**config.mk**
```make
export PLATFORM = asap7
export DESIGN_NAME = instr_cache
export DESIGN_NICKNAME = d
export VERILOG_FILES = /design/src/rtl/icache_pkg.sv /design/src/rtl/icache_array.sv /design/src/rtl/instr_cache.sv
export SDC_FILE = /design/constraint.sdc
export NUM_CORES = 1
export LEC_CHECK = 0
export ABC_AREA = 1
export BUFFER_PORTS_ARGS = -buffer_cell BUFx2_ASAP7_75t_R
export CAP_MARGIN = 15
export CORE_MARGIN = 2.5
export CORE_UTILIZATION = 58
export CORNER = BC
export DETAILED_ROUTE_END_ITERATION = 10
export PLACE_DENSITY = 0.77
export SYNTH_ARGS = -nofsm -noshare
export SYNTH_HDL_FRONTEND = slang
export SYNTH_HIERARCHICAL = 1
export SYNTH_MINIMUM_KEEP_SIZE = 0
export SYNTH_SLANG_ARGS = --single-unit
```
**constraint.sdc**
```tcl
# times in ps, capacitances in fF
create_clock -name CLK -period 1212 [get_ports CLK]
set_clock_uncertainty 10 [all_clocks]
set_input_delay 121.2 -clock CLK [delete_from_list [all_inputs] [get_ports CLK]]
set_output_delay 121.2 -clock CLK [all_outputs]
set_load 10 [all_outputs]
```
**src/rtl/icache_pkg.sv**
```systemverilog
// icache_pkg: shared types, constants and field-width helpers for the instruction cache.
package icache_pkg;
   typedef enum logic [1:0] {IDLE, FETCH, FILL} icache_state_t;
   localparam logic [31:0] NOP_INSTR = 32'h00000013;
   localparam int BLOCK_W = 128;
   function automatic int idx_w(int sets);
      return $clog2(sets);
   endfunction
   function automatic int off_w(int words);
      return $clog2(words);
   endfunction
   function automatic int tag_w(int sets, int words);
      return 30 - $clog2(words) - $clog2(sets);
   endfunction
endpackage

```
**src/rtl/icache_array.sv**
```systemverilog
// icache_array: valid bits, tag and data storage with a combinational read port
// and one synchronous write port; valid bits also support a bulk clear.
module icache_array
   import icache_pkg::*;
#(
   parameter int NUM_SETS = 8,
   parameter int IW = 3,
   parameter int TW = 25
) (
   input  logic               clk_i,
   input  logic               rst_i,
   input  logic [IW-1:0]      rd_idx_i,
   output logic               rd_valid_o,
   output logic [TW-1:0]      rd_tag_o,
   output logic [BLOCK_W-1:0] rd_data_o,
   input  logic               clr_i,
   input  logic               we_i,
   input  logic [IW-1:0]      wr_idx_i,
   input  logic [TW-1:0]      wr_tag_i,
   input  logic [BLOCK_W-1:0] wr_data_i
);
   logic [NUM_SETS-1:0] valid_q;
   logic [TW-1:0]       tag_q  [NUM_SETS];
   logic [BLOCK_W-1:0]  data_q [NUM_SETS];
   always_ff @(posedge clk_i or posedge rst_i) begin
      if (rst_i) valid_q <= '0;
      else if (clr_i) valid_q <= '0;
      else if (we_i) valid_q[wr_idx_i] <= 1'b1;
   end
   always_ff @(posedge clk_i) begin
      if (we_i) begin
         tag_q[wr_idx_i]  <= wr_tag_i;
         data_q[wr_idx_i] <= wr_data_i;
      end
   end
   assign rd_valid_o = valid_q[rd_idx_i];
   assign rd_tag_o   = tag_q[rd_idx_i];
   assign rd_data_o  = data_q[rd_idx_i];
endmodule

```
**src/rtl/instr_cache.sv**
```systemverilog
// instr_cache: direct-mapped read-only instruction cache; same-cycle hits,
// misses stall fetch while a 16-byte block is fetched and filled.
module instr_cache
   import icache_pkg::*;
#(
   parameter int NUM_SETS = 8,
   parameter int WORDS_PER_BLOCK = 4
) (
   input  logic               CLK,
   input  logic               RESET,
   input  logic [31:0]        ADDRESS,
   input  logic               READ,
   input  logic               FLUSH,
   output logic [31:0]        INSTRUCTION,
   output logic               BUSYWAIT,
   output logic [27:0]        MEM_ADDRESS,
   output logic               MEM_READ,
   input  logic [BLOCK_W-1:0] MEM_READDATA,
   input  logic               MEM_BUSYWAIT
);
   localparam int OW = off_w(WORDS_PER_BLOCK);
   localparam int IW = idx_w(NUM_SETS);
   localparam int TW = tag_w(NUM_SETS, WORDS_PER_BLOCK);
   icache_state_t state_q, state_d;
   logic [TW-1:0] req_tag_q, req_tag_d, tag, rd_tag;
   logic [IW-1:0] req_idx_q, req_idx_d, idx;
   logic [BLOCK_W-1:0] fill_q, fill_d, rd_data;
   logic [OW-1:0] off;
   logic pend_q, pend_d, rd_valid, hit, busy, clr, we, unused_addr;
   assign off = ADDRESS[2 +: OW];
   assign idx = ADDRESS[2+OW +: IW];
   assign tag = ADDRESS[31 -: TW];
   assign unused_addr = ^ADDRESS[1:0];
   icache_array #(.NUM_SETS(NUM_SETS), .IW(IW), .TW(TW)) u_array (
      .clk_i(CLK), .rst_i(RESET), .rd_idx_i(idx), .rd_valid_o(rd_valid),
      .rd_tag_o(rd_tag), .rd_data_o(rd_data), .clr_i(clr), .we_i(we),
      .wr_idx_i(req_idx_q), .wr_tag_i(req_tag_q), .wr_data_i(fill_q)
   );
   // A FLUSH arriving together with a request must win, so it forces a miss.
   assign hit = READ & ~FLUSH & rd_valid & (rd_tag == tag) & (state_q == IDLE);
   assign INSTRUCTION = hit ? rd_data[{off, 5'b0} +: 32] : NOP_INSTR;
   assign BUSYWAIT = busy & ~RESET;
   assign MEM_ADDRESS = {req_tag_q, req_idx_q};
   always_comb begin
      state_d = state_q;
      req_tag_d = req_tag_q;
      req_idx_d = req_idx_q;
      fill_d = fill_q;
      pend_d = pend_q | FLUSH;
      busy = 1'b0;
      MEM_READ = 1'b0;
      clr = 1'b0;
      we = 1'b0;
      case (state_q)
         IDLE: begin
            pend_d = 1'b0;
            clr = FLUSH | pend_q;
            if (READ & ~hit) begin
               busy = 1'b1;
               req_tag_d = tag;
               req_idx_d = idx;
               state_d = FETCH;
            end
         end
         FETCH: begin
            busy = 1'b1;
            MEM_READ = 1'b1;
            if (!MEM_BUSYWAIT) begin
               fill_d = MEM_READDATA;
               state_d = FILL;
            end
         end
         FILL: begin
            busy = 1'b1;
            we = 1'b1;
            state_d = IDLE;
         end
         default: state_d = IDLE;
      endcase
   end
   always_ff @(posedge CLK or posedge RESET) begin
      if (RESET) begin
         state_q <= IDLE;
         req_tag_q <= '0;
         req_idx_q <= '0;
         fill_q <= '0;
         pend_q <= 1'b0;
      end else begin
         state_q <= state_d;
         req_tag_q <= req_tag_d;
         req_idx_q <= req_idx_d;
         fill_q <= fill_d;
         pend_q <= pend_d;
      end
   end
endmodule
```
==> flow_summary.ini, run 1 <==
[setup_path]
critical_path.max_fanout = 115
crit_path_frequent_cell = BUFx6f_ASAP7_75t_R
worst_r2r_path_depth = 9
critical_path.top_delay_family = buffers and inverters
critPathLaunchType = input pin
setup.worst_path.end_class = output port
worst_reg_to_reg_setup_slack_ps = 747
regToRegStartpoint = state_q[0]
worst-endpoint-arrival_ps = 723
critPathKind = in -> out
worstPathCellList = BUFx8, BUFx6f, BUFx6f, BUFx6f, BUFx16f, NAND2x1, AOI21x1, OAI21x1, NAND2x1, AO21x1, AOI22x1, NOR3x1, BUFx2
crit_path_top_delay_cell = BUFx6f_ASAP7_75t_R
timing.critical_path.slowest_cell_delay_ps = 53
cp.buffers_inverters = 6
r2r_end = u_array/data_q[2][85]
required_worst_endpoint_ps = 1081

[timing]
slew_violations = 200
hold_slack_ps = 24.8
worst-slew-pin-transition_ps = 455
rsz0062_at_grt = false
finalSetupTns_ps = 0
post-route-period-util_pct = 70.4
period_needed_ps = 854
timing.slew.headroom_pct = -42.2
max_fclk_mhz = 1170
timing.final.hold_violations = 0
setup-violations-final = 0

[clock_tree]
clkLatencyLatePin_ps = 87
clk_transition_reported_paths_ps = 14
clock_sink_count = 1391
ctsHtreeMaxLevel = 3
tritoncts = done
cts_post_setup_buffers_inserted = 0
cts_made_buffers = 74
cts-root-to-sink-buffers = 3
ctsRootBufferMaster = BUFx8_ASAP7_75t_R
post_cts_resized = 0
ctsHoldBuffers = 0

[pwr]
total_leakage_power_nw = 635
worst_ir_drop_vdd_uv = 2780
power.density_cell_area_nw_per_um2 = 7400

[finish]
area_growth_pct = 2.58
area_of_the_multi_input_gates_um2 = 532
regArea_um2 = 420
post_route_cells_drive_above_1_share_pct = 16.3
fin_nets = 8694
num-fill-cells = 9334
insertedDiodeCount = 0

[grt]
global_route.overflow_total = 0
grt_util_overall_pct = 10.9
grt_pass1_vias = 60300
grt_first_pass_wirelength_mm = 32.3
grt_start_max_net_pins = 120

[worst_hold_path]
hold_path_depth = 1
hold_path.startpoint = u_array/data_q[3][119]
hold_critical_path_endpoint = u_array/data_q[3][119]
worstHoldPathType = reg -> reg

[logic_synthesis]
synth.cell_area_um2 = 1050
netlist_instances = 8560
synth.distinct_cells = 38
synthesized_area_per_cell_um2 = 0.123
ys_seq_elements = 1391
synth_sequential_area_ratio_pct = 40.0
ys_warn_count = 33

[die]
fp.dieH_um = 47.6
start_util_pct = 58.7
design.die.area_um2 = 2260
core_area_um2 = 1790
site_rows = 156
die-width_um = 47.6
top_level_ports = 227

[run_status]
outcome = finished, violations left
failed_checks = max-slew violations

[drt]
dr.first_iter.drc_count = 1375
sum_of_routed_wire_length_over_all_layers_mm = 20.9
drt-vias-per-instance = 7.34
detail_route.first_pass.iterations = 6
ant_nets = 0
remaining_drc_errors = 0
dr_total_vias = 65900
route.detailed.wl_per_inst_um = 2.33

[place]
hpwl_mm = 13.3
finalWeightedCongestion = 0.561
io_buffers = 224

[run]
cap_violations = 0
## placed cells by master (no fill, tap or decap), types with 17 or more instances in the layout
cell type                netlist  routed
AND2x2_ASAP7_75t_R           344     343
AO21x1_ASAP7_75t_R           780     780
AOI21x1_ASAP7_75t_R          315     315
AOI22x1_ASAP7_75t_R           33      33
BUFx16f_ASAP7_75t_R            0      70
BUFx2_ASAP7_75t_R            363     236
BUFx3_ASAP7_75t_R            122      41
BUFx6f_ASAP7_75t_R            39      35
DFFASRHQNx1_ASAP7_75t_R      167     167
DFFHQNx1_ASAP7_75t_R        1224    1224
INVx1_ASAP7_75t_R           1114    1115
INVx3_ASAP7_75t_R              5      17
NAND2x1_ASAP7_75t_R         1262    1261
NAND2x2_ASAP7_75t_R           42      43
NAND3x1_ASAP7_75t_R           21      20
NOR2x1_ASAP7_75t_R          1094    1094
NOR3x1_ASAP7_75t_R            32      32
OA21x2_ASAP7_75t_R           344     344
OAI21x1_ASAP7_75t_R          955     955
OR2x2_ASAP7_75t_R            186     186
TIEHIx1_ASAP7_75t_R            2     167
## area by class of cell
type | instances | area share, %
multi-input combinational | 5458 | 49.4
tie | 167 | 0.677
sequential | 1391 | 39.0
clock inverter | 22 | 0.272
timing repair buffer | 302 | 2.41
inverter | 1135 | 4.66
clock buffer | 113 | 2.59
tap | 391 | 1.06
## how the worst max path moves through the flow
stage          slack (ps)         endpoint       start  depth (start not counted)
4_1_cts               449   INSTRUCTION[1]  ADDRESS[4]                         16
5_1_grt               382   INSTRUCTION[3]  ADDRESS[4]                         12
3_3_place_gp          455   INSTRUCTION[4]  ADDRESS[4]                         14
6_report              358  INSTRUCTION[26]  ADDRESS[4]                         13
3_5_place_dp          448   INSTRUCTION[1]  ADDRESS[4]                         16
2_1_floorplan         538         BUSYWAIT       RESET                          3
## report_power, final
part / leakage (nW) / total, mW / internal, mW / switching (mW)
sequential: 203 / 3.66 / 3.22 / 0.441
combinational: 402 / 3.04 / 1.32 / 1.72
clock: 29.1 / 1.28 / 0.652 / 0.629
## logic make-up after synthesis
group | Yosys count | synth area share (%)
XOR/XNOR | 10 | 0.157
flip-flops | 1391 | 40.0
buffers and inverters | 1709 | 9.42
other | 2 | 0.00832
AND/OR/NAND/NOR | 3007 | 25.9
AO/OA/AOI/OAI | 2441 | 24.6
## sequential cells by signal (all words and copies together) (netlist names)
register         count
fill_q             128
u_array/tag_q      200
req_idx_q            3
u_array/data_q    1024
pend_q               1
state_q              2
req_tag_q           25
u_array/valid_q      8
## synth_stat cells
cell type / count / share of area (%)
BUFx3_ASAP7_75t_R: 122 / 1.0
OAI21x1_ASAP7_75t_R: 955 / 11
NOR2x1_ASAP7_75t_R: 1094 / 9.1
BUFx5_ASAP7_75t_R: 9 / 0.10
DFFHQNx1_ASAP7_75t_R: 1224 / 34
NOR3x1_ASAP7_75t_R: 32 / 0.49
AND3x1_ASAP7_75t_R: 4 / 0.033
AOI21x1_ASAP7_75t_R: 315 / 3.5
OAI22x1_ASAP7_75t_R: 11 / 0.15
NAND3x2_ASAP7_75t_R: 10 / 0.28
BUFx4_ASAP7_75t_R: 5 / 0.049
BUFx10_ASAP7_75t_R: 1 / 0.019
DFFASRHQNx1_ASAP7_75t_R: 167 / 6.0
TIEHIx1_ASAP7_75t_R: 2 / 0.0083
OA21x2_ASAP7_75t_R: 344 / 3.3
INVx1_ASAP7_75t_R: 1114 / 4.6
INVx3_ASAP7_75t_R: 5 / 0.035
AND5x1_ASAP7_75t_R: 1 / 0.011
AOI22x1_ASAP7_75t_R: 33 / 0.46
NOR2x2_ASAP7_75t_R: 5 / 0.069
XNOR2x1_ASAP7_75t_R: 2 / 0.033
BUFx2_ASAP7_75t_R: 363 / 2.5
BUFx4f_ASAP7_75t_R: 33 / 0.37
AND2x2_ASAP7_75t_R: 344 / 2.9
NAND2x2_ASAP7_75t_R: 42 / 0.58
AO22x1_ASAP7_75t_R: 3 / 0.037
NAND2x1_ASAP7_75t_R: 1262 / 11
BUFx12f_ASAP7_75t_R: 2 / 0.050
OR2x2_ASAP7_75t_R: 186 / 1.5
INVx2_ASAP7_75t_R: 16 / 0.089
XNOR2x2_ASAP7_75t_R: 3 / 0.046
NAND3x1_ASAP7_75t_R: 21 / 0.32
AND2x4_ASAP7_75t_R: 1 / 0.014
OR4x1_ASAP7_75t_R: 5 / 0.049
AO21x1_ASAP7_75t_R: 780 / 6.5
BUFx6f_ASAP7_75t_R: 39 / 0.54
XOR2x2_ASAP7_75t_R: 4 / 0.061
XOR2x1_ASAP7_75t_R: 1 / 0.017
## routing by layer
layer / share of wire, % / vias up / wire length, um / global-route usage [%]
M7: 0 / - / 0 / 0
M6: 0 / 0 / 0 / 0
M5: 2.1 / 0 / 442 / 1.55
M4: 9.0 / 282 / 1880 / 2.41
M3: 48 / 2935 / 10100 / 21.9
M2: 41 / 36300 / 8550 / 27.2
M1: - / 26400 / - / -
## through the flow
step / std cells / cell area [um2] / util [%] / power [mW] / worst slack (ps)
2_1_floorplan: 8725 / 1060 / - / 6.40 / 538
3_3_place_gp: 8841 / 1050 / 58.5 / 6.69 / 455
3_5_place_dp: 8841 / 1050 / 58.5 / 6.72 / 448
4_1_cts: 8976 / 1080 / 60.2 / 7.97 / 449
5_1_grt: 8979 / 1080 / 60.2 / 8.21 / 382
6_report: 8979 / 1080 / 60.2 / 7.98 / 358
Note: power is estimated with default switching activity, not from simulation.
==> inputs of run 2 (changes only) <==
Clock period 1212 ps to 875 ps, I/O delays scaled along.
==> run 2 against run 1 <==
Net effect: the flow still finishes with violations (max-slew violations); combinational power grew 38%; sequential power grew 39%; clock power grew 41%; routed wire length grew 0.70%.
==> flow_summary.ini, run 2 (synthesized netlist as in run 1, its figures left out) <==
[pwr]
total_power_mw = 11.1
share_clk_of_total_power_pct = 16.2
total_leakage_power_nw = 643
share_comb_of_total_power_pct = 38.0
cell_int_power_mw = 7.22
power_switching_share_pct = 34.8
worst_ir_drop_vdd_uv = 4520
power.sequential.fraction_pct = 45.8
p_switching_mw = 3.86
power.density_cell_area_nw_per_um2 = 10200

[finish]
insertedDiodeCount = 0
largest_register_ffs = 1024
mostFrequentLayoutCell = NAND2x1_ASAP7_75t_R
largest_registers = u_array/data_q x1024, u_array/tag_q x200, fill_q x128
most_frequent_cells_in_the_layout = NAND2x1_ASAP7_75t_R (1261), DFFHQNx1_ASAP7_75t_R (1224), INVx1_ASAP7_75t_R (1114)
num-fill-cells = 9403
post_route_cells_drive_above_1_share_pct = 17.7
top_register = u_array/data_q
area_growth_pct = 3.66
fin_nets = 8840

[drt]
topRoutingLayerUsed = M5
route.detailed.wl_per_inst_um = 2.31
dr_total_vias = 66500
wl_m2_mm = 8.72
routed-wl-m4_mm = 1.73
ant_nets = 0
detail_route.first_pass.iterations = 4
dr_wl_m3_mm = 10.3
sum_of_routed_wire_length_over_all_layers_mm = 21.1
remaining_drc_errors = 0
dr.first_iter.drc_count = 1200
drt-vias-per-instance = 7.29

[place]
finalWeightedCongestion = 0.572
io_buffers = 224
hpwl_mm = 13.6

[timing]
max_fclk_mhz = 1490
rsz0062_at_grt = false
timing.slew.headroom_pct = -14.7
worst-slew-pin-transition_ps = 367
timing.final.hold_violations = 0
finalSetupTns_ps = 0
setup-violations-final = 0
post-route-period-util_pct = 76.7
period_needed_ps = 671
slew_violations = 85

[clock_tree]
ctsHtreeMaxLevel = 3
ctsRootBufferMaster = BUFx8_ASAP7_75t_R
cts-root-to-sink-buffers = 3
tritoncts = done
clock_sink_count = 1391
clk_transition_reported_paths_ps = 15
cts_made_buffers = 74
cts_post_setup_buffers_inserted = 0
clkLatencyLatePin_ps = 85

[die]
die-width_um = 47.6
start_util_pct = 58.7
site_rows = 156
core_area_um2 = 1790
fp.dieH_um = 47.6
design.die.area_um2 = 2260
top_level_ports = 227

[setup_path]
critPathLaunchType = input pin
worst-endpoint-arrival_ps = 573
r2r_end = u_array/data_q[0][79]
regToRegStartpoint = state_q[0]
critPathKind = in -> out
worst_reg_to_reg_setup_slack_ps = 452
critical_path.max_fanout = 85
setup.worst_path.end_class = output port
required_worst_endpoint_ps = 778
worst_r2r_path_depth = 9

[grt]
grt_util_overall_pct = 11.0
global_route.overflow_total = 0
grt_pass1_vias = 61300
grt_start_max_net_pins = 122
grt_first_pass_wirelength_mm = 32.5

[run_status]
failed_checks = max-slew violations
outcome = finished, violations left

[worst_hold_path]
worstHoldPathType = in -> reg
hold_path_depth = 3
hold_critical_path_endpoint = fill_q[116]
hold_path.startpoint = MEM_READDATA[116]

[run]
cap_violations = 0
run 2: changes by cell type in the layout (fill, tap and decap cells not counted), moves of 2 or more:
cell / change
BUFx2_ASAP7_75t_R: +134
CKINVDCx12_ASAP7_75t_R: -3
INVx4_ASAP7_75t_R: +2
BUFx24_ASAP7_75t_R: +2
BUFx6f_ASAP7_75t_R: +9
BUFx8_ASAP7_75t_R: +3
BUFx3_ASAP7_75t_R: +3
BUFx4f_ASAP7_75t_R: -2
run 2: worst max path at each step:
stage / slack, ps / endpoint / from
3_5_place_dp: 263 / INSTRUCTION[4] / ADDRESS[6]
2_1_floorplan: 268 / BUSYWAIT / RESET
3_3_place_gp: 273 / INSTRUCTION[21] / ADDRESS[4]
4_1_cts: 263 / INSTRUCTION[4] / ADDRESS[6]
5_1_grt: 220 / INSTRUCTION[1] / ADDRESS[6]
6_report: 204 / INSTRUCTION[28] / ADDRESS[5]
run 2: power by group through the flow:
stage	combinational, mW	sequential (mW)	clock [mW]
floorplan	3.79	5.07	0
global placement	4.10	5.16	0
detailed placement	4.15	5.16	0
CTS	4.19	5.08	1.81
global route	4.41	5.13	1.87
finish	4.21	5.07	1.80
run 2: cell type report:
class,instances,area (um2),share of cell area (%)
Clock buffer,113,29.0,2.66
Clock inverter,22,2.35,0.215
Inverter,1135,50.2,4.61
Multi-Input combinational cell,5458,532,48.8
Sequential cell,1391,420,38.6
Tap cell,391,11.4,1.05
Tie cell,167,7.30,0.670
Timing Repair Buffer,448,36.9,3.38
run 2: worst max-delay path, stage by stage:
cell and delay [ps]:
BUFx2_ASAP7_75t_R 10, BUFx2_ASAP7_75t_R 19, INVx6_ASAP7_75t_R 27, BUFx6f_ASAP7_75t_R 41, BUFx6f_ASAP7_75t_R 48, OAI21x1_ASAP7_75t_R 28, NOR2x1_ASAP7_75t_R 14, OAI21x1_ASAP7_75t_R 13
NAND2x1_ASAP7_75t_R 10, AND2x2_ASAP7_75t_R 16, AO21x1_ASAP7_75t_R 21, AOI22x1_ASAP7_75t_R 17, NOR3x1_ASAP7_75t_R 19, BUFx2_ASAP7_75t_R 30
run 2: routing by layer:
layer	up-vias	track usage (%)
M6	0	0
M3	2860	22.5
M1	26600	-
M4	255	2.22
M5	0	1.34
M2	36700	27.1
M7	-	0
run 2: per-stage QoR:
| stage | setup slack, ps | hold WS (ps) | std cells | util (%) | cell area (um2) |
|---|---|---|---|---|---|
| 6_report | 204 | 14.8 | 9125 | 60.9 | 1090 |
| 5_1_grt | 220 | 4.74 | 9125 | 60.9 | 1090 |
| 3_5_place_dp | 263 | 25.0 | 8853 | 58.5 | 1050 |
| 2_1_floorplan | 268 | 24.0 | 8725 | - | 1060 |
| 4_1_cts | 263 | 0.438 | 9124 | 60.8 | 1090 |
| 3_3_place_gp | 273 | 24.8 | 8853 | 58.5 | 1050 |
run 2: repair_timing:
action / CTS / global route
endpoints found under the hold margin: 136 / 0
endpoints found under the setup margin: 0 / 0
hold buffers: 136 / 0
gates resized for setup: 0 / 0
==> inputs of run 3 (changes only) <==
Clock period 875 ps to 623 ps, I/O delays scaled along.
==> run 3 against run 2 <==
Net effect: the flow still finishes with violations (max-slew violations); largest power group unchanged; critical endpoint is now INSTRUCTION[22]; register-to-register slack worse by 210 ps; routed wire length is 3.0% higher; highest routed layer unchanged; core utilization up 1.5 points; final cell count grew 3.9%; first-iteration DRC count is 22% higher.
==> flow_summary.ini, run 3 (synthesized netlist as in run 1, its figures left out) <==
[run_status]
outcome = finished, violations left
failed_checks = max-slew violations

[finish]
fin_nets = 9194
largest_registers = u_array/data_q x1024, u_array/tag_q x200, fill_q x128
finish.instance_area_um2 = 1120
most_frequent_cells_in_the_layout = NAND2x1_ASAP7_75t_R (1261), DFFHQNx1_ASAP7_75t_R (1224), INVx1_ASAP7_75t_R (1113)
largest_register_ffs = 1024
area_growth_pct = 6.18
insertedDiodeCount = 0
mostFrequentLayoutCell = NAND2x1_ASAP7_75t_R
top_register = u_array/data_q
post_route_cells_drive_above_1_share_pct = 20.9

[timing]
worst-slew-pin-transition_ps = 388
timing.final.hold_violations = 0
timing.slew.headroom_pct = -21.4
post-route-period-util_pct = 98.1
max_fclk_mhz = 1640
finalSetupTns_ps = 0
period_needed_ps = 611
slew_violations = 127
setup-violations-final = 0
rsz0062_at_grt = false

[pwr]
total_power_mw = 15.8
total_leakage_power_nw = 662
worst_ir_drop_vdd_uv = 6390
power.density_cell_area_nw_per_um2 = 14100

[setup_path]
critPathKind = in -> out
critPathLaunchType = input pin
r2r_end = u_array/data_q[3][13]
worst_r2r_path_depth = 8
critical_path.max_fanout = 122
worst_reg_to_reg_setup_slack_ps = 246
regToRegStartpoint = state_q[0]
worst-endpoint-arrival_ps = 539
required_worst_endpoint_ps = 551
setup.worst_path.end_class = output port

[drt]
sum_of_routed_wire_length_over_all_layers_mm = 21.7
dr_total_vias = 68200
drt-vias-per-instance = 7.20
ant_nets = 0
detail_route.first_pass.iterations = 5
route.detailed.wl_per_inst_um = 2.29
dr.first_iter.drc_count = 1460
remaining_drc_errors = 0

[worst_hold_path]
worstHoldPathType = in -> reg
hold_path.startpoint = MEM_READDATA[25]
hold_critical_path_endpoint = fill_q[25]
hold_path_depth = 4

[place]
placed_cell_area_um2 = 1050
hpwl_mm = 14.0
finalWeightedCongestion = 0.577
io_buffers = 224

[die]
start_util_pct = 58.7
site_rows = 156
core_area_um2 = 1790
fp.dieH_um = 47.6
top_level_ports = 227
die-width_um = 47.6
design.die.area_um2 = 2260

[grt]
grt_pass1_vias = 62900
global_route.overflow_total = 0
grt_start_max_net_pins = 123
grt_first_pass_wirelength_mm = 33.5
grt_util_overall_pct = 11.3

[clock_tree]
tritoncts = done
clkLatencyLatePin_ps = 83
cts_made_buffers = 73
clk_transition_reported_paths_ps = 13
ctsHtreeMaxLevel = 3
ctsRootBufferMaster = BUFx8_ASAP7_75t_R
clock_sink_count = 1391
cts-root-to-sink-buffers = 3

[run]
cap_violations = 0
[run 3: changes by cell type in the layout (fill, tap and decap cells not counted), moves of 2 or more]
cell | before | now
BUFx12_ASAP7_75t_R | 8 | 11
BUFx16f_ASAP7_75t_R | 69 | 65
INVx3_ASAP7_75t_R | 17 | 14
INVx5_ASAP7_75t_R | 2 | 4
BUFx8_ASAP7_75t_R | 16 | 14
INVx2_ASAP7_75t_R | 13 | 15
BUFx6f_ASAP7_75t_R | 44 | 53
BUFx3_ASAP7_75t_R | 44 | 79
BUFx2_ASAP7_75t_R | 370 | 680
[run 3: metrics by stage]
step                hold slack [ps]  cells  worst slack (ps)  util, %
global route                   3.73   9478              57.0     62.3
global placement               24.7   8897              73.7     58.8
finish                         11.3   9478              11.9     62.3
CTS                          0.0653   9478              68.6     62.3
floorplan                      24.0   8725              66.7        -
detailed placement             25.0   8897              80.5     58.8
[run 3: critical path: stages]
cell                 delay [ps]
BUFx2_ASAP7_75t_R            12
BUFx8_ASAP7_75t_R            19
BUFx6f_ASAP7_75t_R           17
BUFx6f_ASAP7_75t_R           48
NAND2x1_ASAP7_75t_R          57
AOI21x1_ASAP7_75t_R          15
OAI21x1_ASAP7_75t_R          15
NAND2x1_ASAP7_75t_R          12
AND2x2_ASAP7_75t_R           16
AO21x1_ASAP7_75t_R           22
AOI22x1_ASAP7_75t_R          19
NOR3x1_ASAP7_75t_R           19
BUFx2_ASAP7_75t_R            29
[run 3: timing repair]
| action | 4_1_cts | 5_1_grt |
|---|---|---|
| hold buffers | 448 | 0 |
| endpoints found under the hold margin | 197 | 0 |
| resized for setup | 0 | 0 |
| setup buffers | 0 | 0 |
[run 3: area by class of cell]
cell class | instances | area, um2
clock buffer | 111 | 28.8
clock inverter | 22 | 2.26
fill | 9286 | 674
inverter | 1135 | 50.2
multi-input combinational | 5458 | 532
sequential | 1391 | 420
tap | 391 | 11.4
tie | 167 | 7.30
timing repair buffer | 803 | 63.7
[run 3: worst max path at each step]
stage	start	to	slack, ps	cells past startpoint
after global routing	ADDRESS[4]	INSTRUCTION[4]	57	18
after floorplan	RESET	BUSYWAIT	67	3
final	ADDRESS[4]	INSTRUCTION[22]	12	13
after global placement	ADDRESS[4]	INSTRUCTION[0]	74	17
after detailed placement	ADDRESS[4]	INSTRUCTION[4]	80	17
after CTS	ADDRESS[4]	INSTRUCTION[4]	69	18
[run 3: layer usage]
| layer | track usage (%) | vias to the layer above | routed length [um] |
|---|---|---|---|
| M1 | - | 27400 | - |
| M2 | 27.8 | 37500 | 8870 |
| M3 | 23.4 | 3137 | 10600 |
| M4 | 2.00 | 279 | 1780 |
| M5 | 1.48 | 0 | 422 |
| M6 | 0 | 0 | 0 |
| M7 | 0 | - | 0 |
[run 3: power breakdown]
part           total (mW)  leakage [nW]  internal (mW)  switching, mW
Combinational        6.11           429           2.70           3.41
Clock                2.53          29.9           1.31           1.22
Sequential           7.13           203           6.26          0.872
